<file path="src/rtl/ifetch_queue_pkg.sv">
// ifetch_queue_pkg
//   Shared types and constants for the instruction-fetch front end.
//   WORD_BYTES and RESET_PC_DEFAULT are the values memory users agree on.
package ifetch_queue_pkg;

    localparam int          WORD_BYTES       = 4;
    localparam logic [31:0] RESET_PC_DEFAULT = 32'h0000_0000;

    // One queued instruction: fetched word plus the byte address it came from.
    typedef struct packed {
        logic [31:0] inst;
        logic [31:0] pc;
    } fetch_entry_t;

    // One stage of the read-latency tracker.
    typedef struct packed {
        logic        valid;
        logic [31:0] pc;
    } trk_entry_t;

    function automatic logic [31:0] word_align(input logic [31:0] addr);
        return addr & ~32'h0000_0003;
    endfunction

endpackage

</file>
<file path="src/rtl/ifetch_queue_fifo.sv">
// ifetch_fifo
//   Synchronous FIFO holding fetched {inst, pc} entries.
//   The head entry is read straight from the storage registers.
//   Flush has priority over push and pop in the same cycle.
// Ports
//   clk, rst_n   clock, asynchronous active-low reset
//   i_flush      empty the FIFO at this edge
//   i_push       write i_wdata (ignored when full)
//   i_wdata      entry to write
//   i_pop        drop the head entry (ignored when empty)
//   o_rdata      head entry
//   o_count      number of stored entries
//   o_full       o_count == DEPTH
//   o_empty      o_count == 0
module ifetch_fifo #(
    parameter int WIDTH = 64,
    parameter int DEPTH = 4
) (
    input  logic                         clk,
    input  logic                         rst_n,
    input  logic                         i_flush,
    input  logic                         i_push,
    input  logic [WIDTH-1:0]             i_wdata,
    input  logic                         i_pop,
    output logic [WIDTH-1:0]             o_rdata,
    output logic [$clog2(DEPTH):0]       o_count,
    output logic                         o_full,
    output logic                         o_empty
);

    localparam int AW = $clog2(DEPTH);
    localparam int CW = AW + 1;

    logic [WIDTH-1:0] r_mem [DEPTH];
    logic [AW-1:0]    r_wptr;
    logic [AW-1:0]    r_rptr;
    logic [CW-1:0]    r_count;
    logic             w_do_push;
    logic             w_do_pop;

    assign o_empty   = (r_count == '0);
    assign o_full    = (r_count == CW'(DEPTH));
    assign w_do_push = i_push && !o_full;
    assign w_do_pop  = i_pop && !o_empty;
    assign o_rdata   = r_mem[r_rptr];
    assign o_count   = r_count;

    always_ff @(posedge clk or negedge rst_n) begin
        if (!rst_n) begin
            r_wptr  <= '0;
            r_rptr  <= '0;
            r_count <= '0;
            for (int i = 0; i < DEPTH; i++) begin
                r_mem[i] <= '0;
            end
        end else if (i_flush) begin
            r_wptr  <= '0;
            r_rptr  <= '0;
            r_count <= '0;
        end else begin
            if (w_do_push) begin
                r_mem[r_wptr] <= i_wdata;
                r_wptr        <= r_wptr + AW'(1);
            end
            if (w_do_pop) begin
                r_rptr <= r_rptr + AW'(1);
            end
            r_count <= r_count + CW'(w_do_push) - CW'(w_do_pop);
        end
    end

endmodule

</file>
<file path="src/rtl/ifetch_queue.sv">
// ifetch_queue
//   Instruction-fetch front end for read port 0 of the simulation memory.
//   Issues sequential word addresses, tracks each request through the fixed
//   memory latency, queues returned words with their PCs and hands them
//   downstream over valid/ready. Issue is credit-limited so that every
//   in-flight request is guaranteed a queue slot. A redirect flushes the
//   tracker and queue and restarts fetch at the new PC.
// Ports
//   clk, rst_n       clock, asynchronous active-low reset
//   mem_raddr        registered word address to mem raddr0
//   mem_rdata        mem rdata0, MEM_LATENCY cycles after mem_raddr
//   redirect_valid   flush and restart at redirect_pc
//   redirect_pc      new fetch PC, bits [1:0] ignored
//   out_valid        queue head is valid
//   out_ready        consumer accepts the head
//   out_inst         head instruction word
//   out_pc           head instruction byte address
module ifetch_queue
    import ifetch_queue_pkg::*;
#(
    parameter logic [31:0] RESET_PC    = RESET_PC_DEFAULT,
    parameter int          MEM_LATENCY = 2,
    parameter int          QDEPTH      = 4
) (
    input  logic        clk,
    input  logic        rst_n,
    output logic [31:0] mem_raddr,
    input  logic [31:0] mem_rdata,
    input  logic        redirect_valid,
    input  logic [31:0] redirect_pc,
    output logic        out_valid,
    input  logic        out_ready,
    output logic [31:0] out_inst,
    output logic [31:0] out_pc
);

    localparam int QCW   = $clog2(QDEPTH) + 1;
    localparam int CNT_W = $clog2(QDEPTH + MEM_LATENCY + 1) + 1;

    logic [31:0]      r_fetch_pc;
    trk_entry_t       r_trk [MEM_LATENCY];
    logic [CNT_W-1:0] w_inflight;
    logic [QCW-1:0]   w_q_count;
    logic             w_q_full;
    logic             w_q_empty;
    logic             w_issue;
    logic             w_ret_valid;
    fetch_entry_t     w_ret_entry;
    fetch_entry_t     w_head;

    always_comb begin
        w_inflight = '0;
        for (int i = 0; i < MEM_LATENCY; i++) begin
            w_inflight = w_inflight + CNT_W'(r_trk[i].valid);
        end
    end

    // Counts are registered values, so a pop this cycle only frees its
    // credit once the FIFO count drops at the edge.
    assign w_issue = !redirect_valid && !w_q_full &&
                     ((w_inflight + CNT_W'(w_q_count)) < CNT_W'(QDEPTH));

    assign mem_raddr = r_fetch_pc;

    always_ff @(posedge clk or negedge rst_n) begin
        if (!rst_n) begin
            r_fetch_pc <= word_align(RESET_PC);
            for (int i = 0; i < MEM_LATENCY; i++) begin
                r_trk[i] <= '0;
            end
        end else if (redirect_valid) begin
            r_fetch_pc <= word_align(redirect_pc);
            for (int i = 0; i < MEM_LATENCY; i++) begin
                r_trk[i] <= '0;
            end
        end else begin
            if (w_issue) begin
                r_fetch_pc <= r_fetch_pc + 32'(WORD_BYTES);
            end
            r_trk[0].valid <= w_issue;
            r_trk[0].pc    <= w_issue ? r_fetch_pc : 32'h0;
            for (int i = 1; i < MEM_LATENCY; i++) begin
                r_trk[i] <= r_trk[i-1];
            end
        end
    end

    assign w_ret_valid      = r_trk[MEM_LATENCY-1].valid;
    assign w_ret_entry.inst = mem_rdata;
    assign w_ret_entry.pc   = r_trk[MEM_LATENCY-1].pc;

    // The flush also drops the response arriving in the redirect cycle.
    ifetch_fifo #(
        .WIDTH($bits(fetch_entry_t)),
        .DEPTH(QDEPTH)
    ) u_fifo (
        .clk     (clk),
        .rst_n   (rst_n),
        .i_flush (redirect_valid),
        .i_push  (w_ret_valid),
        .i_wdata (w_ret_entry),
        .i_pop   (out_valid && out_ready),
        .o_rdata (w_head),
        .o_count (w_q_count),
        .o_full  (w_q_full),
        .o_empty (w_q_empty)
    );

    assign out_valid = !w_q_empty;
    assign out_inst  = w_head.inst;
    assign out_pc    = w_head.pc;

endmodule

</file>
<file path="config.mk">
export PLATFORM = ihp-sg13g2
export DESIGN_NAME = ifetch_queue
export DESIGN_NICKNAME = d
export VERILOG_FILES = /design/src/rtl/ifetch_queue_pkg.sv /design/src/rtl/ifetch_queue_fifo.sv /design/src/rtl/ifetch_queue.sv
export SDC_FILE = /design/constraint.sdc
export NUM_CORES = 1
export LEC_CHECK = 0
export BUFFER_PORTS_ARGS = -buffer_cell sg13g2_buf_2
export CAP_MARGIN = 0
export CORE_MARGIN = 20
export CORE_UTILIZATION = 45
export CTS_BUF_LIST = sg13g2_buf_16
export CTS_CLUSTER_SIZE = 6
export DETAILED_ROUTE_END_ITERATION = 8
export PLACE_DENSITY_LB_ADDON = 0.12
export SETUP_SLACK_MARGIN = 0.2
export SYNTH_ARGS = -nofsm -noshare
export SYNTH_HDL_FRONTEND = slang
export SYNTH_HIERARCHICAL = 1
export SYNTH_SLANG_ARGS = --single-unit
</file>
<file path="constraint.sdc">
create_clock -name clk -period 2.6 [get_ports clk]
set_input_delay 0.26 -clock clk [delete_from_list [all_inputs] [get_ports clk]]
set_output_delay 0.26 -clock clk [all_outputs]
set_load 0.05 [all_outputs]
</file>
### Word-level counts from Yosys, hierarchy flattened

Index checks and enable logic that the tools add are counted.

* register bits: 361
* bits in latches: 0
* memory bits (writable): 0
* bits in read-only memories: 0
* bits of input ports: 68
* output and inout bits: 97
* word-level logic and storage cells: 56
* memories kept: 0

* add/sub/neg operators: 7
* multipliers: 0
* divide/modulo/power cells: 0
* $lt $le $gt $ge: 4
* equality and inequality tests: 1
* shift-type cells: 0
* mux-type cells: 15
* bitwise operators: 3
* reduce and logical (&&, ||, !) cells: 14

Operators with widths (count)
* 256-bit bitwise mux: 1
* 64-bit two-way mux: 3
* 64-bit binary-select mux with 2-bit select: 1
* 64-bit demux with 2-bit select: 1
* 32-bit two-way mux: 3
* 66-bit two-way mux: 1
* 32-bit by 3-bit adder with 32-bit output, second input constant: 1
* 2-bit two-way mux: 4
* 3-bit greater-or-equal comparator, second input constant: 2
* 1-bit logical AND: 6
* 2-bit NOT with 3-bit output: 2
* 2-bit nonzero test: 3
* 2-bit by 1-bit adder with 2-bit output, second input constant: 2
* 2-bit by 3-bit adder with 4-bit output: 1
* 4-bit by 3-bit less-than comparator with 1-bit output, second input constant: 1
* 3-bit by 1-bit adder with 3-bit output: 1
* 3-bit equality test, second input constant: 1
* 1-bit zero test: 3
* 3-bit zero test: 1
* 3-bit by 1-bit less-than comparator with 1-bit output, second input constant: 1
* 3-bit two-way mux: 1
* 3-bit by 1-bit subtractor with 3-bit output: 1
* 1-bit by 1-bit adder with 2-bit output: 1
* 2-bit AND reduction: 1
* 1-bit NOT: 1

### Logic depth before layout (Yosys ltp)

* depth in word-level cells: 6
* gate-level depth with buffers: 10
* depth with buffers taken out: 7

### Modules after synthesis

The synthesis kept the hierarchy.

Modules (own cells, without submodules)
* ifetch_fifo: instances 1, cells each 677, area an instance 21426.2 um^2, sequential area each 12884.1 um^2
* ifetch_queue: instances 1, cells each 336, area an instance 7034.4 um^2, sequential area each 4556.0 um^2

### Worst setup path before layout

Ideal clock, no wire load.

* path kind: flip-flop to flip-flop
* start point: reg r_fetch_pc[9] (netlist: mem_raddr[9])
* end point: reg r_fetch_pc[26] (netlist: mem_raddr[26])
* setup time: 0.126 ns
* arrival: 1.330 ns
* data required time: 2.474 ns
* setup slack: 1.144 ns
* cell stages (with the launch flop): 8
* path buffers: 2
* period minus slack after synthesis: 1.456 ns
* cell sequence: dfrbpq_1 and3_1 buf_2 nand4_1 buf_4 nor4_2 xnor2_1 o21ai_1

* longest elaborated chain between the ends: 3

RTL lines
* from (decl): line ifetch_queue.sv:40 `logic [31:0] r_fetch_pc;`
* from (signal assigned): line ifetch_queue.sv:67 `r_fetch_pc <= word_align(RESET_PC);`
* from (signal assigned): line ifetch_queue.sv:72 `r_fetch_pc <= word_align(redirect_pc);`
* from (signal assigned): line ifetch_queue.sv:78 `r_fetch_pc <= r_fetch_pc + 32'(WORD_BYTES);`
* 32-bit by 3-bit adder with 32-bit output: line ifetch_queue.sv:78
* 32-bit two-way mux: line ifetch_queue.sv:77 `if (w_issue) begin`
* 32-bit two-way mux: line ifetch_queue.sv:71 `end else if (redirect_valid) begin`

Every way passes these cells. The select of a mux whose other input is x is not followed.
A chain may end at the register's enable or synchronous reset.

### Worst setup path in the final report

* start point: reg u_fifo.r_rptr[0]
* end point: out out_inst[5]

* longest elaborated chain between the ends: 4

RTL lines
* from (decl): line ifetch_queue_fifo.sv:36 `logic [AW-1:0] r_rptr;`
* from (signal assigned): line ifetch_queue_fifo.sv:66 `r_rptr <= r_rptr + AW'(1);`
* 2-bit NOT with 3-bit output (not written as such): line ifetch_queue_fifo.sv:45 `assign o_rdata = r_mem[r_rptr];`
* 64-bit binary-select mux with 2-bit select: line ifetch_queue_fifo.sv:45
* 64-bit two-way mux (not written as such) (2 in series): line ifetch_queue_fifo.sv:45
* to (decl): line ifetch_queue.sv:33 `output logic [31:0] out_inst,`

Every way passes these cells. The select of a mux whose other input is x is not followed.

==> metrics.csv <==
stage,metric,value,unit
synth,Yosys reg bits,356,
job,Max Cap Viol,0,
worst_hold_path,hold crit path type,in2reg,
layout,post-layout util,54.48,%
setup_path,crit path kind,reg2out,
global_routing,initial antenna violation count,0,
synth,synth unique cells,34,
global_routing,vias in the first global route,10230,
floorplanning,Chip Height,291.5,um
setup_path,critical path launch point type,flip-flop,
power_and_ir_drop,leakage power,2034,nW
placement,placer congestion estimate,0.5586,
layout,ant diodes,0,
synth,mapped cell area,28460,sq um
power_and_ir_drop,Reg power frac,52.2,%
power_and_ir_drop,worst IR drop on VDD,6465,uV
power_and_ir_drop,power density cells,477.5,nW/um^2
setup_path,CP endpoint kind,output port,
timing,Max Fclk,517.5,MHz
power_and_ir_drop,cell internal pwr,13.26,mW
synth,Cells after Synth,1013,
timing,RSZ-0062 raised after global routing,false,
detailed_routing,via count,8798,
timing,Final Max Tran Viols,0,
clocking,CTS max path bufs,3,
detailed_routing,Final ANT Viol Nets,0,
setup_path,crit path DAT,1.67,ns
synth,most numerous cell in the Yosys netlist,dfrbpq_1,
synth,top cell type's share of synthesized area,61.28,%
power_and_ir_drop,Comb power frac,8.1,%
global_routing,grt ovf,0,
clocking,Clock Latency Late Sink,0.31,ns
synth,sequential element share of the synthesized area,61.28,%
synth,ys flop type,dfrbpq_1,
layout,Final #Nets,1406,
timing,post-layout minimum cycle time,1.932,ns
clocking,Post-CTS Repair Setup Buffers,0,
floorplanning,Site Rows,65,
synth,synth top area cells,"dfrbpq_1, mux2_1, mux4_1, buf_8, and2_1",
layout,fraction of layout cells with a size suffix above 1,20.58,%
setup_path,"Critical Path, Cell by Cell",buf_4 > buf_1 > mux4_1 > buf_2,
timing,final hold vios,0,
detailed_routing,Vias/cell,6.561,
placement,DPL Wire Length,36190,um
synth,Yosys warning total,4,
floorplanning,n_taps,0,
floorplanning,Top Ports,165,
detailed_routing,drc violations,0,
outcome,status,finished with violations,
setup_path,Critical Path Slowest Stage Cell,buf_1,
layout,fillers,3064,
detailed_routing,First DRT Iteration DRCs,287,
synth,Synth area leader,dfrbpq_1,
timing,pins over their fanout limit,1,
clocking,root buf cell,buf_16,
timing,Setup TNS,0,ns
floorplanning,Horiz. Die Dim,291.5,um
power_and_ir_drop,Switch Pwr,2.785,mW
setup_path,Max Fanout on Critical Path,8,
clocking,"Clk pin slew, worst setup/hold paths",0.02,ns
detailed_routing,Pre-antenna DRT Iters,4,
layout,P&R area growth vs syn,18.06,%
synth,Syn Area/Cell,28.10,sq um
clocking,CTS tree,done,
floorplanning,Initial Util,46.14,%
timing,slew of the pin with the lowest slew margin,0.5861,ns
timing,Clock Skews,0.01305,ns
floorplanning,die area,84960,sq um
global_routing,largest net degree at the start of global routing,17,
setup_path,max incr delay on CP,0.35,ns
power_and_ir_drop,sw frac,17.36,%
clocking,CTS Buf Count,77,
clocking,Resize count post-CTS,0,
timing,period utilisation layout,74.32,%
placement,IO Port Bufs,160,
outcome,failing checks,max-fanout violations,
synth,Synth top cells by count,"dfrbpq_1, mux2_1, mux4_1",
detailed_routing,total wire length,49010,um
timing,Setup-failing EPs final,0,
clocking,hold_buf cts,0,
detailed_routing,Avg WL per Cell,36.55,um
clocking,H-tree level count,4,
setup_path,WP data required,2.34,ns
floorplanning,CORE AREA,61680,sq um
clocking,Clock Sinks,356,
global_routing,Total GRT Usage,7.555,%
power_and_ir_drop,Clk pwr share,39.7,%
timing,Relative slew margins,76.62,%
global_routing,global-route wire length before repair,74650,um
path summary, 6_finish.rpt:
check                             startpoint                end  slack [ns]  cells past startpoint
max                         u_fifo/r_rptr[0]        out_inst[5]        0.67                      4
min in group asynchronous              rst_n      mem_raddr[19]        0.38                      2
max in group asynchronous              rst_n  u_fifo/r_mem[200]        1.50                      5
max reg2reg                u_fifo/o_count[2]  u_fifo/r_mem[210]        0.76                      6
min reg2reg                        r_trk[53]          r_trk[20]        0.26                      1
min                          redirect_pc[15]      mem_raddr[15]        0.12                      3
flip-flops by register name (all words and copies together), names as in the netlist:
register and flops:
u_fifo/r_wptr 2, u_fifo/r_rptr 2, r_trk 62, u_fifo/o_count 3
u_fifo/r_mem 256, mem_raddr 30, w_ret_valid 1
power groups by stage:
stage / Combinational (mW) / Clock [mW] / Sequential (mW)
after floorplan: 0.849 / 0 / 8.42
after global placement: 1.31 / 0 / 8.42
after detailed placement: 1.31 / 0 / 8.43
after CTS: 1.32 / 6.43 / 8.38
after global routing: 1.39 / 6.64 / 8.42
final: 1.30 / 6.38 / 8.37
logic make-up (layout without fill, tap and decap cells):
| family | Yosys count | in the layout | share of synthesized area, % |
|---|---|---|---|
| buffers and inverters | 81 | 407 | 4.380 |
| multiplexers | 323 | 323 | 25.11 |
| AO/OA/AOI/OAI | 37 | 37 | 1.269 |
| XOR/XNOR | 33 | 33 | 1.683 |
| other | 1 | 3 | 0.02550 |
| AND/OR/NAND/NOR | 182 | 182 | 6.254 |
| flip-flops | 356 | 356 | 61.28 |
critical path, delay by kind of cell, from the launching register on:
family,cells,cell delay [ns]
buffers and inverters,3,0.71
flip-flops,1,0.33
multiplexers,1,0.32
metrics by stage:
stage	area (sq um)	setup slack [ns]	cells	hold WS (ns)	power (mW)
6_report	33600	0.6677	1341	0.1201	16.04
3_3_place_gp	29920	0.7795	1259	0.2497	9.733
3_5_place_dp	29920	0.7451	1259	0.2508	9.744
5_1_grt	33600	0.5363	1341	0.07392	16.44
4_1_cts	33600	0.5874	1341	0.08761	16.13
2_1_floorplan	28480	1.144	1015	0.2464	9.269
final cells by class:
class / instances / area (sq um) / area share (%)
Clock buffer: 81 / 3674 / 10.93
Clock inverter: 1 / 10.89 / 0.03240
Inverter: 7 / 38.10 / 0.1134
Multi-Input combinational cell: 575 / 9767 / 29.07
Sequential cell: 356 / 17440 / 51.90
Tie cell: 3 / 21.77 / 0.06480
Timing Repair Buffer: 318 / 2649 / 7.884
per-layer routing:
metal   wire [um]  track usage [%]  share of wire (%)  up-vias
Metal1          -                -                  -     4668
Metal2      24620            16.82                 50     4096
Metal3      24280            13.67                 50       31
Metal4         92                0               0.19        3
Metal5         18                0              0.037        -
cells in the final DEF, fill, tap and decap left out, types with 2 or more instances in the layout:
master / netlist / routed
nor3_1: 3 / 3
mux2_2: 5 / 5
mux4_1: 64 / 64
buf_16: 6 / 81
nor2_1: 9 / 9
nor4_1: 4 / 4
a21oi_1: 2 / 2
nand2_1: 36 / 36
and4_1: 5 / 5
tielo: 1 / 3
o21ai_1: 30 / 30
mux2_1: 254 / 254
xnor2_1: 18 / 18
nand3_1: 14 / 14
a221oi_1: 3 / 3
buf_2: 8 / 175
buf_1: 31 / 141
or3_1: 2 / 2
nand4_1: 12 / 12
dfrbpq_1: 356 / 356
inv_1: 7 / 7
or2_1: 2 / 2
nor4_2: 9 / 9
nor2b_1: 37 / 37
and2_1: 41 / 41
and3_1: 4 / 4
xor2_1: 15 / 15
nand3b_1: 2 / 2
(Power assumes the default switching activity.)
